--- src/rtl/mode4_adder_ctrl.sv ---
// Controller for a 4-input adder tree: two first-level adders, one second-level adder and an
// accumulator, fed one 4-element group per transfer, with a fixed two-cycle drain before done.
module mode4_adder_ctrl #(
    parameter int unsigned CNTW = 8
) (
    input  logic            clk,
    input  logic            reset,
    input  logic            start,
    input  logic [CNTW-1:0] num_groups,
    input  logic            inp_valid,
    output logic            inp_ready,
    output logic            tree_clr,
    output logic            mode4_stage2_run,
    output logic            mode4_stage1_run,
    output logic            mode4_stage0_run,
    output logic            busy,
    output logic            done,
    output logic [CNTW-1:0] grp_cnt
);

    localparam logic [2:0] StIdle  = 3'd0;
    localparam logic [2:0] StClear = 3'd1;
    localparam logic [2:0] StFeed  = 3'd2;
    localparam logic [2:0] StDrain = 3'd3;
    localparam logic [2:0] StDone  = 3'd4;

    logic [2:0]      state_q, state_d;
    logic [CNTW-1:0] num_q, num_d;
    logic [CNTW-1:0] cnt_q, cnt_d;
    logic            drain_q, drain_d;
    logic            stage1_q, stage0_q;
    logic            xfer;
    logic            last_grp;

    assign xfer     = (state_q == StFeed) && inp_valid;
    // Compare against num-1 rather than counting past num so a full-scale count never wraps.
    assign last_grp = (cnt_q == (num_q - CNTW'(1)));

    always_comb begin
        state_d = state_q;
        num_d   = num_q;
        cnt_d   = cnt_q;
        drain_d = drain_q;
        case (state_q)
            StIdle: begin
                if (start) begin
                    num_d   = num_groups;
                    cnt_d   = '0;
                    state_d = (num_groups == '0) ? StDone : StClear;
                end
            end
            StClear: state_d = StFeed;
            StFeed: begin
                if (xfer) begin
                    cnt_d = cnt_q + CNTW'(1);
                    if (last_grp) begin
                        state_d = StDrain;
                        drain_d = 1'b0;
                    end
                end
            end
            StDrain: begin
                drain_d = ~drain_q;
                if (drain_q) state_d = StDone;
            end
            StDone:  state_d = StIdle;
            default: state_d = StIdle;
        endcase
    end

    always_ff @(posedge clk or posedge reset) begin
        if (reset) begin
            state_q  <= StIdle;
            num_q    <= '0;
            cnt_q    <= '0;
            drain_q  <= 1'b0;
            stage1_q <= 1'b0;
            stage0_q <= 1'b0;
        end else begin
            state_q  <= state_d;
            num_q    <= num_d;
            cnt_q    <= cnt_d;
            drain_q  <= drain_d;
            stage1_q <= xfer;
            stage0_q <= stage1_q;
        end
    end

    assign inp_ready        = (state_q == StFeed);
    assign tree_clr         = (state_q == StClear);
    assign mode4_stage2_run = xfer;
    assign mode4_stage1_run = stage1_q;
    assign mode4_stage0_run = stage0_q;
    assign busy             = (state_q != StIdle);
    assign done             = (state_q == StDone);
    assign grp_cnt          = cnt_q;

endmodule

--- config.mk ---
export PLATFORM = asap7
export DESIGN_NAME = mode4_adder_ctrl
export DESIGN_NICKNAME = d
export VERILOG_FILES = /design/src/rtl/mode4_adder_ctrl.sv
export SDC_FILE = /design/constraint.sdc
export NUM_CORES = 1
export LEC_CHECK = 0
export BUFFER_PORTS_ARGS = -buffer_cell BUFx2_ASAP7_75t_R
export CORE_AREA = 2.5 2.5 8.3 8.5
export CORNER = WC
export CTS_CLUSTER_SIZE = 8
export DETAILED_ROUTE_END_ITERATION = 12
export DIE_AREA = 0 0 10.8 11
export GPL_ROUTABILITY_DRIVEN = 0
export PLACE_DENSITY = 0.9
export SLEW_MARGIN = 5
export SYNTH_ARGS = -nofsm -noshare
export SYNTH_HDL_FRONTEND = slang
export SYNTH_SLANG_ARGS = --single-unit
--- constraint.sdc ---
# times in ps, capacitances in fF
create_clock -name clk -period 1130 [get_ports clk]
set_input_delay 169.5 -clock clk [delete_from_list [all_inputs] [get_ports clk]]
set_output_delay 169.5 -clock clk [all_outputs]
set_load 2 [all_outputs]
== After elaboration in Yosys (flattened, before gate mapping) ==
Index checks and enable logic that the tools add are counted.

* Output and inout port bits: 15
* Register bits after elaboration: 22
* Input port bits: 12
* Logic and storage cells: 40

* Reduce and logical (&&, ||, !) cells: 10
* Bitwise operators: 1
* $add $sub $neg: 2
* Equality and inequality tests: 9
* Multiplexer cells: 12

{| class="wikitable"
|+ Operators by type and width
! cell !! number
|-
| $mux 8 || 2
|-
| $pmux 8 s2 || 1
|-
| $mux 3 || 5
|-
| $pmux 3 s4 || 1
|-
| $add 8x1->8 const B || 1
|-
| $eq 8x8->1 || 1
|-
| $logic_not 8->1 || 1
|-
| $sub 8x1->8 const B || 1
|-
| $eq 3x2->1 const B || 2
|-
| $reduce_and 3->1 || 2
|-
| $ne 2x1->1 const B || 2
|-
| $ne 2x2->1 const B || 2
|-
| $reduce_and 4->1 || 1
|-
| $reduce_bool 2->1 || 2
|-
| $eq 3x1->1 const B || 1
|-
| $eq 3x3->1 const B || 1
|-
| $logic_not 3->1 || 1
|-
| $reduce_bool 3->1 || 1
|-
| $mux 1 || 2
|-
| $pmux 1 s2 || 1
|-
| $reduce_and 2->1 || 1
|-
| $logic_and 1x1->1 || 1
|-
| $not 1->1 || 1
|}

== Logic depth before layout (Yosys ltp) ==
Gate-level depths: netlist of run 1.

* Depth after elaboration: 5
* Depth in mapped cells: 7
* Depth with buffers taken out: 6

== Worst setup path before layout of run 1 ==
Ideal clock, no wire load.

* Path type: input -> register
* From: input port start
* To: register cnt_q[7] (netlist: grp_cnt[7])
* Arrival: 417.5 ps
* Buffers on the path: 0
* Required time: 1096.7 ps
* Library setup time: 33.3 ps
* Slack: 679.1 ps
* Stages on the path: 6
* Cell sequence: AND2x2 -> AOI21x1 -> OR5x1 -> OR3x1 -> XNOR2x1 -> AND2x4

* Longest elaborated chain between the ends: 2

{| class="wikitable"
|+ Ends and longest elaborated chain
! element !! RTL line !! text
|-
| start: declaration || 8 || <nowiki>input logic start,</nowiki>
|-
| $ne 2x2->1 (no source line) || - ||
|-
| $reduce_and 3->1 (no source line) || - ||
|-
| end signal: assignment || 82 || <nowiki>cnt_q <= cnt_d;</nowiki>
|-
| end: declaration || 29 || <nowiki>logic [CNTW-1:0] cnt_q, cnt_d;</nowiki>
|}

No other way between the ends.
A chain may end at the register's enable or synchronous reset.

== Worst setup path after layout of run 1 ==
* From: register state_q[2]
* To: output port mode4_stage2_run

* Longest elaborated chain between the ends: 2

{| class="wikitable"
|+ Ends and longest elaborated chain
! element !! RTL line !! text
|-
| start: declaration || 27 || <nowiki>logic [2:0] state_q, state_d;</nowiki>
|-
| start signal: assignment || 73 || <nowiki>state_q <= StIdle;</nowiki>
|-
| start signal: assignment || 80 || <nowiki>state_q <= state_d;</nowiki>
|-
| $eq 3x2->1 || 35 || <nowiki>assign xfer = (state_q == StFeed) && inp_valid;</nowiki>
|-
| $logic_and 1x1->1 || 35 ||
|-
| end: declaration || 13 || <nowiki>output logic mode4_stage2_run,</nowiki>
|}

No other way between the ends.

==> results of run 1 <==
cell type report:
cell class | count | share of cell area
Timing Repair Buffer | 27 | 0.0843
Tap cell | 42 | 0.0525
Tie cell | 22 | 0.0412
Inverter | 17 | 0.0319
Clock inverter | 1 | 0.00312
Clock buffer | 3 | 0.00937
Multi-Input combinational cell | 90 | 0.420
Sequential cell | 22 | 0.357
sequential cells by signal (all words and copies together), names as in the netlist:
signal            flops
mode4_stage1_run      1
drain_q               1
grp_cnt               8
state_q               3
mode4_stage0_run      1
num_q                 8
layer usage:
layer  track usage  wire, µm  vias up
M3          0.0765       185       74
M5          0.0112         9        0
M4          0.0240        47       15
M7               0         0        -
M1               -         -      525
M6               0         0        0
M2          0.0751       130      758
critical path: cells and delay by family (launching register included):
family,cells,cell delay [ps]
buf+inv,1,35
simple gates,3,126
flops,1,156
power groups by stage:
stage	clock network [mW]	registers (mW)	logic (mW)
finish	0.00840	0.0373	0.0502
global route	0.00911	0.0380	0.0527
CTS	0.00836	0.0373	0.0507
detailed placement	0	0.0378	0.0506
global placement	0	0.0375	0.0497
floorplan	0	0.0341	0.0461
kinds of logic (layout without fill, tap and decap cells):
| group | Yosys count | after routing | synth area share |
|---|---|---|---|
| other | 1 | 22 | 0.00225 |
| DFF | 22 | 22 | 0.429 |
| and+or+nand+nor | 51 | 51 | 0.250 |
| buffers and inverters | 22 | 48 | 0.0638 |
| AOI/OAI and AO/OA | 28 | 28 | 0.164 |
| xor gates and xnor gates | 11 | 11 | 0.0915 |
through the flow:
stage	util	area [µm²]	instances
floorplan	-	20.4	156
global placement	0.710	23.1	220
detailed placement	0.710	23.1	220
CTS	0.719	23.3	224
global route	0.719	23.3	224
finish	0.719	23.3	224
how the worst max path moves through the flow:
| stage | from | end |
|---|---|---|
| after floorplan | start | grp_cnt[7] |
| after global placement | start | grp_cnt[7] |
| after detailed placement | start | grp_cnt[7] |
| after CTS | state_q[2] | mode4_stage2_run |
| after global routing | state_q[2] | mode4_stage2_run |
| final | state_q[2] | mode4_stage2_run |
layout by cell type, fill, tap and decap left out, drive strengths merged, types with 6 or more instances in the layout:
cell,synthesis,final
INV,17,18
OA21,9,9
BUF,5,30
XOR2,6,6
AND3,13,13
DFFASRHQN,22,22
AND2,6,6
TIEHI,1,22
NAND2,12,12
==> results.json, run 1 <==
{
  "status": "finished, final reports clean",
  "finalClockSkew_ps": 7.22,
  "die_x_um": 10.8,
  "ir_drop_uv": 2530,
  "setup_ws_ps": 568,
  "cts_htree_levels": 1,
  "synthTopCellsByCount": "22 x DFFASRHQNx1, 17 x INVx1, 13 x AND3x1",
  "powerDensity_mw_per_mm2": 4110,
  "fin_tns_setup_ps": 0,
  "portBuffers": 26,
  "postCtsHoldBufs": 0,
  "drv_cap": 0,
  "drive_above_1_share": 0.341,
  "crit_path_cell_trace": "NAND2x2 > NOR2x1 > AND2x2 > BUFx2",
  "synthDominantCellAreaShare": 0.429,
  "synth_seq_cells": 22,
  "cp.required_ps": 961,
  "fillers": 171,
  "p_sw_frac": 0.409,
  "ff2ff_setup_slack_ps": 664,
  "hp-start": "mode4_stage1_run",
  "finalHoldViolations": 0,
  "gr-total-overflow": 0,
  "dieArea_um2": 119,
  "reg2reg_to": "grp_cnt[7]",
  "drc": 0,
  "start_util": 0.599,
  "p_comb_frac": 0.523,
  "async_reset_ff_frac": 1.00,
  "cts_tree": "built",
  "ys_warn_count": 1,
  "hold_path_depth": 1,
  "r2r.worst_path.cells": 6,
  "grt_max_degree": 23,
  "worst_setup_path_start_kind": "flip-flop",
  "cts_sinks": 22,
  "holdWs_ps": 71.5,
  "p_leak_nw": 220,
  "track_usage": 0.0382,
  "cts_setup_buffers": 0,
  "routed_wl_um": 372,
  "multi_input_area_um2": 9.81,
  "finalCritPeriodShare": 0.497,
  "synthToLayoutAreaGrowth_pct": 20.1,
  "grt_pass1_vias": 1256,
  "setup_violations": 0,
  "worstMarginPinSlew_ps": 255,
  "grt_setup_unrepaired": "no",
  "syn_area_um2": 19.4,
  "cts-root-buf": "BUFx2",
  "synth-main-ff-cell": "DFFASRHQNx1",
  "slew_viol_final": 0,
  "clk_latency_ps": 74,
  "hpwl_um": 303,
  "critPathKind": "flip-flop to output port",
  "finalPower_uw": 95.9,
  "seqPwrFrac": 0.389,
  "hold_path_class": "flip-flop to flip-flop",
  "synth_cell_type_count": 33,
  "clk_pin_slew_ps": 62,
  "synth_area_per_cell_um2": 0.144,
  "core_um2": 32.5,
  "drt-initial-drc-count": 33,
  "slew_headroom": 0.204,
  "netlist_top_cells_area": "DFFASRHQNx1 43%, AND3x1 5.9%, NAND2x1 5.0%",
  "crit_arrival_ps": 393,
  "worstPathMaxFanout": 10,
  "cts_resized": 0,
  "ys_seq_area_frac": 0.429,
  "cts_buffers": 3,
  "wire_per_inst_um": 1.66,
  "num_antenna_cells": 0,
  "post-place-ws_ps": 628,
  "clockPowerShare": 0.088,
  "holdPathEnd": "mode4_stage0_run",
  "period_minus_slack_ps": 562,
  "viasPerCell": 6.13,
  "worst_path_largest_cell_delay_ps": 156,
  "ctsLongestPathBuffers": 2,
  "dr.pass1.iters": 2,
  "io_pins": 27,
  "fmax_ghz": 1.78,
  "slowest_stage": "DFFASRHQNx1",
  "seq_area_um2": 8.34,
  "grt_pass1_wl_um": 586,
  "critPathCaptureType": "output port",
  "dieHeight_um": 11,
  "p_sw_uw": 39.3,
  "nNetsFinal": 195,
  "r2r_start": "state_q[2]",
  "num_vias": 1372,
  "p_int_uw": 56.5,
  "netlist.top_cell.by_area": "DFFASRHQNx1",
  "rows": 21,
  "synth.most_common_cell": "DFFASRHQNx1",
  "antenna_left": 0,
  "syn-instance-count": 135
}
No activity file was read; power rests on OpenSTA's default activity.
==> run 2: changes to the inputs <==
CORE_AREA = 2.5 2.5 8.5 8.7   (was 2.5 2.5 8.3 8.5)
DIE_AREA = 0 0 11 11.2   (was 0 0 10.8 11)
PLACE_DENSITY = 0.86   (was 0.9)
clock period = 520 ps   (was 1130 ps; I/O delays follow)
==> results.json, run 2 (synthesis gave the netlist of run 1 again) <==
{
  "viasPerCell": 6.15,
  "grt_setup_unrepaired": "no",
  "drc": 0,
  "powerDensity_mw_per_mm2": 8860,
  "slew_viol_final": 0,
  "cp.required_ps": 564,
  "ff2ff_setup_slack_ps": 58,
  "hpwl_um": 320,
  "worst_setup_path_start_kind": "flip-flop",
  "p_leak_nw": 220,
  "drt-initial-drc-count": 8,
  "grt_pass1_wl_um": 622,
  "wire_per_inst_um": 1.71,
  "setup_violations": 0,
  "cts_tree": "built",
  "fin_tns_setup_ps": 0,
  "slew_headroom": 0.183,
  "die_x_um": 11,
  "cts_setup_buffers": 0,
  "dieHeight_um": 11.2,
  "finalClockSkew_ps": 6.33,
  "cts_sinks": 22,
  "clk_pin_slew_ps": 54,
  "track_usage": 0.0387,
  "ir_drop_uv": 2160,
  "cts_htree_levels": 1,
  "portBuffers": 26,
  "dr.pass1.iters": 2,
  "final_cell_mix": "31 x BUFx2, 22 x DFFASRHQNx1, 22 x TIEHIx1",
  "start_util": 0.551,
  "fillers": 209,
  "place_area_um2": 23.2,
  "critPathKind": "flip-flop to flip-flop",
  "gr-total-overflow": 0,
  "period_minus_slack_ps": 462,
  "antenna_left": 0,
  "finalCritPeriodShare": 0.889,
  "rows": 22,
  "cts-root-buf": "BUFx2",
  "seq_area_um2": 8.34,
  "num_vias": 1389,
  "io_pins": 27,
  "crit_arrival_ps": 507,
  "postCtsHoldBufs": 0,
  "ctsLongestPathBuffers": 2,
  "drv_cap": 0,
  "worstPathMaxFanout": 9,
  "grt_pass1_vias": 1316,
  "fmax_ghz": 2.16,
  "core_um2": 35.3,
  "cts_buffers": 3,
  "nNetsFinal": 196,
  "design_area_um2": 23.4,
  "worstMarginPinSlew_ps": 262,
  "status": "finished, final reports clean",
  "hold_path_class": "input pin to flip-flop",
  "grt_max_degree": 22,
  "layout_commonest_cell": "BUFx2",
  "synthToLayoutAreaGrowth_pct": 20.4,
  "routed_wl_um": 387,
  "dieArea_um2": 123,
  "cts_resized": 0,
  "num_antenna_cells": 0,
  "critPathCaptureType": "flip-flop",
  "clk_latency_ps": 70,
  "finalHoldViolations": 0,
  "drive_above_1_share": 0.341,
  "multi_input_area_um2": 9.81
}
-- run 2: cell count changes in the layout (fill, tap and decap cells not counted) --
cell	change
BUFx2	+1
INVx3	-1
-- run 2: final timing paths --
kind	startpoint	end	cells past startpoint
max	state_q[1]	grp_cnt[7]	6
max in group asynchronous	reset	state_q[2]	3
min in group asynchronous	reset	grp_cnt[7]	2
min	num_groups[3]	num_q[3]	2
min reg2reg	mode4_stage1_run	mode4_stage0_run	1
max reg2reg	state_q[1]	grp_cnt[7]	6
-- run 2: cell type report --
cell class | instances | share of cell area
clock buffer | 3 | 0.00935
timing repair buffer | 28 | 0.0872
multi-input combinational | 90 | 0.419
inverter | 17 | 0.0318
tap | 44 | 0.0548
sequential | 22 | 0.356
tie | 22 | 0.0411
-- run 2: per-layer routing --
layer | global-route usage | up-vias | part of all wire | routed length [µm]
M1 | - | 525 | - | -
M2 | 0.0729 | 770 | 0.33 | 127
M3 | 0.0805 | 80 | 0.51 | 197
M4 | 0.0233 | 14 | 0.13 | 50
M5 | 0.0114 | 0 | 0.031 | 12
M6 | 0 | 0 | 0 | 0
M7 | 0 | - | 0 | 0
-- run 2: per-stage QoR --
step | cells | setup slack, ps | power [mW] | util | hold slack (ps)
global placement | 223 | 79.5 | 0.190 | 0.657 | 71.8
global route | 226 | 44.9 | 0.215 | 0.663 | 29.9
detailed placement | 223 | 68.7 | 0.193 | 0.657 | 73.8
finish | 226 | 57.8 | 0.207 | 0.663 | 34.2
CTS | 226 | 61.2 | 0.208 | 0.663 | 32.9
floorplan | 156 | 112 | 0.174 | - | 81.0
-- run 2: power by group --
part           switching (mW)  leakage [nW]  internal, mW
sequential             0.0214          51.2        0.0583
clock                  0.0110          2.83       0.00469
combinational          0.0523           166        0.0594
-- run 2: worst max-delay path, stage by stage (launching register included) --
cell and delay (ps):
DFFASRHQNx1 145, INVx1 41, AOI21x1 38, OR5x1 96
OR3x1 62, XNOR2x1 23, AND2x4 30
==> run 3: changes to the inputs <==
CELL_PAD_IN_SITES_DETAIL_PLACEMENT = 0   (was not set)
CELL_PAD_IN_SITES_GLOBAL_PLACEMENT = 2   (was not set)
CORE_AREA = 2.5 2.5 9.9 10.1   (was 2.5 2.5 8.5 8.7)
DIE_AREA = 0 0 12.4 12.6   (was 0 0 11 11.2)
PLACE_DENSITY = 0.85   (was 0.86)
clock period = 500 ps   (was 520 ps; I/O delays follow)
==> results.json, run 3 (synthesis gave the netlist of run 1 again) <==
{
  "slew_viol_final": 0,
  "portBuffers": 26,
  "final_cell_mix": "32 x BUFx2, 22 x DFFASRHQNx1, 22 x TIEHIx1",
  "dr.pass1.iters": 2,
  "dieHeight_um": 12.6,
  "cts_sinks": 22,
  "layout_commonest_cell": "BUFx2",
  "m4_length_um": 43,
  "wl_m2_um": 150,
  "drc": 0,
  "rows": 27,
  "p_comb_frac": 0.538,
  "grt_pass1_vias": 1383,
  "p_sw_frac": 0.407,
  "critPathKind": "flip-flop to flip-flop",
  "critPathCaptureType": "flip-flop",
  "viasPerCell": 5.81,
  "antenna_left": 0,
  "wl_m3_um": 208,
  "status": "finished, final reports clean",
  "clk_pin_slew_ps": 56,
  "p_leak_nw": 225,
  "slew_headroom": 0.564,
  "hpwl_um": 341,
  "period_minus_slack_ps": 462,
  "place_area_um2": 23.7,
  "cts_resized": 0,
  "cts-root-buf": "BUFx2",
  "crit_arrival_ps": 507,
  "die_x_um": 12.4,
  "clockPowerShare": 0.077,
  "worstPathMaxFanout": 9,
  "ctsLongestPathBuffers": 2,
  "num_antenna_cells": 0,
  "cts_buffers": 3,
  "powerDensity_mw_per_mm2": 9090,
  "dieArea_um2": 156,
  "finalCritPeriodShare": 0.924,
  "routed_wl_um": 412,
  "io_pins": 27,
  "grt_max_degree": 13,
  "drv_cap": 0,
  "ir_drop_uv": 1720,
  "core_um2": 53.5,
  "start_util": 0.363,
  "drt-initial-drc-count": 44,
  "cts_htree_levels": 1,
  "grt_setup_unrepaired": "no",
  "track_usage": 0.0325,
  "worstMarginPinSlew_ps": 140,
  "grt_pass1_wl_um": 661,
  "design_area_um2": 23.9,
  "postCtsHoldBufs": 0,
  "p_sw_uw": 88.4,
  "synthToLayoutAreaGrowth_pct": 23.0,
  "drive_above_1_share": 0.348,
  "num_vias": 1383,
  "hold_path_class": "input pin to asynchronous set/reset pin",
  "cts_tree": "built",
  "finalPower_uw": 217,
  "setup_violations": 0,
  "clk_latency_ps": 70,
  "nNetsFinal": 198,
  "cts_setup_buffers": 0,
  "finalClockSkew_ps": 6.38,
  "wire_per_inst_um": 1.73,
  "finalCoreUtilization": 0.447,
  "fin_tns_setup_ps": 0,
  "seqPwrFrac": 0.386,
  "cp.required_ps": 545,
  "worst_setup_path_start_kind": "flip-flop",
  "p_int_uw": 129,
  "fmax_ghz": 2.16,
  "fillers": 294,
  "gr-total-overflow": 0,
  "finalHoldViolations": 0
}
-- run 3: per-stage QoR --
step,hold WS [ps],cells,setup WS (ps)
6_report,25.7,238,37.9
3_5_place_dp,73.6,235,49.3
2_1_floorplan,81.0,156,91.7
5_1_grt,25.4,238,26.1
3_3_place_gp,71.9,235,58.2
4_1_cts,25.4,238,40.2
-- run 3: final cells by class --
cell class	count	area (µm²)	share of cell area
multi-input cells	90	9.81	0.410
well taps	54	1.57	0.0659
inverters	17	0.744	0.0311
clock buffers	3	0.219	0.00915
flip-flops and latches	22	8.34	0.349
tie cells	22	0.962	0.0402
repair buffers	30	2.26	0.0945
-- run 3: power groups by stage --
| stage | clock (mW) | sequential, mW | combinational [mW] |
|---|---|---|---|
| 2_1_floorplan | 0 | 0.0769 | 0.104 |
| 3_3_place_gp | 0 | 0.0843 | 0.117 |
| 3_5_place_dp | 0 | 0.0850 | 0.118 |
| 4_1_cts | 0.0171 | 0.0839 | 0.118 |
| 5_1_grt | 0.0182 | 0.0857 | 0.124 |
| 6_report | 0.0167 | 0.0838 | 0.117 |
-- run 3: worst paths after layout --
path,startpoint,endpoint,slack (ps),cells past startpoint
setup reg to reg,state_q[1],grp_cnt[7],38,6
max in group asynchronous,reset,grp_cnt[6],344,3
hold / removal,reset,drain_q,26,2
min in group clk,num_groups[5],num_q[5],30,2
hold reg to reg,mode4_stage1_run,mode4_stage0_run,72,1
setup / recovery,state_q[1],grp_cnt[7],38,6
-- run 3: per-layer routing --
| metal | vias up | track usage | share of wire |
|---|---|---|---|
| M1 | 529 | - | - |
| M3 | 58 | 0.0652 | 0.50 |
| M7 | - | 0 | 0 |
| M5 | 0 | 0.00916 | 0.024 |
| M4 | 16 | 0.0188 | 0.10 |
| M2 | 780 | 0.0650 | 0.36 |
| M6 | 0 | 0 | 0 |
-- run 3: critical path, stage by stage, from the launching register on --
cell and delay (ps):
DFFASRHQNx1 147, INVx1 41, AOI21x1 38, OR5x1 95, OR3x1 61, XNOR2x1 24, AND2x4 31
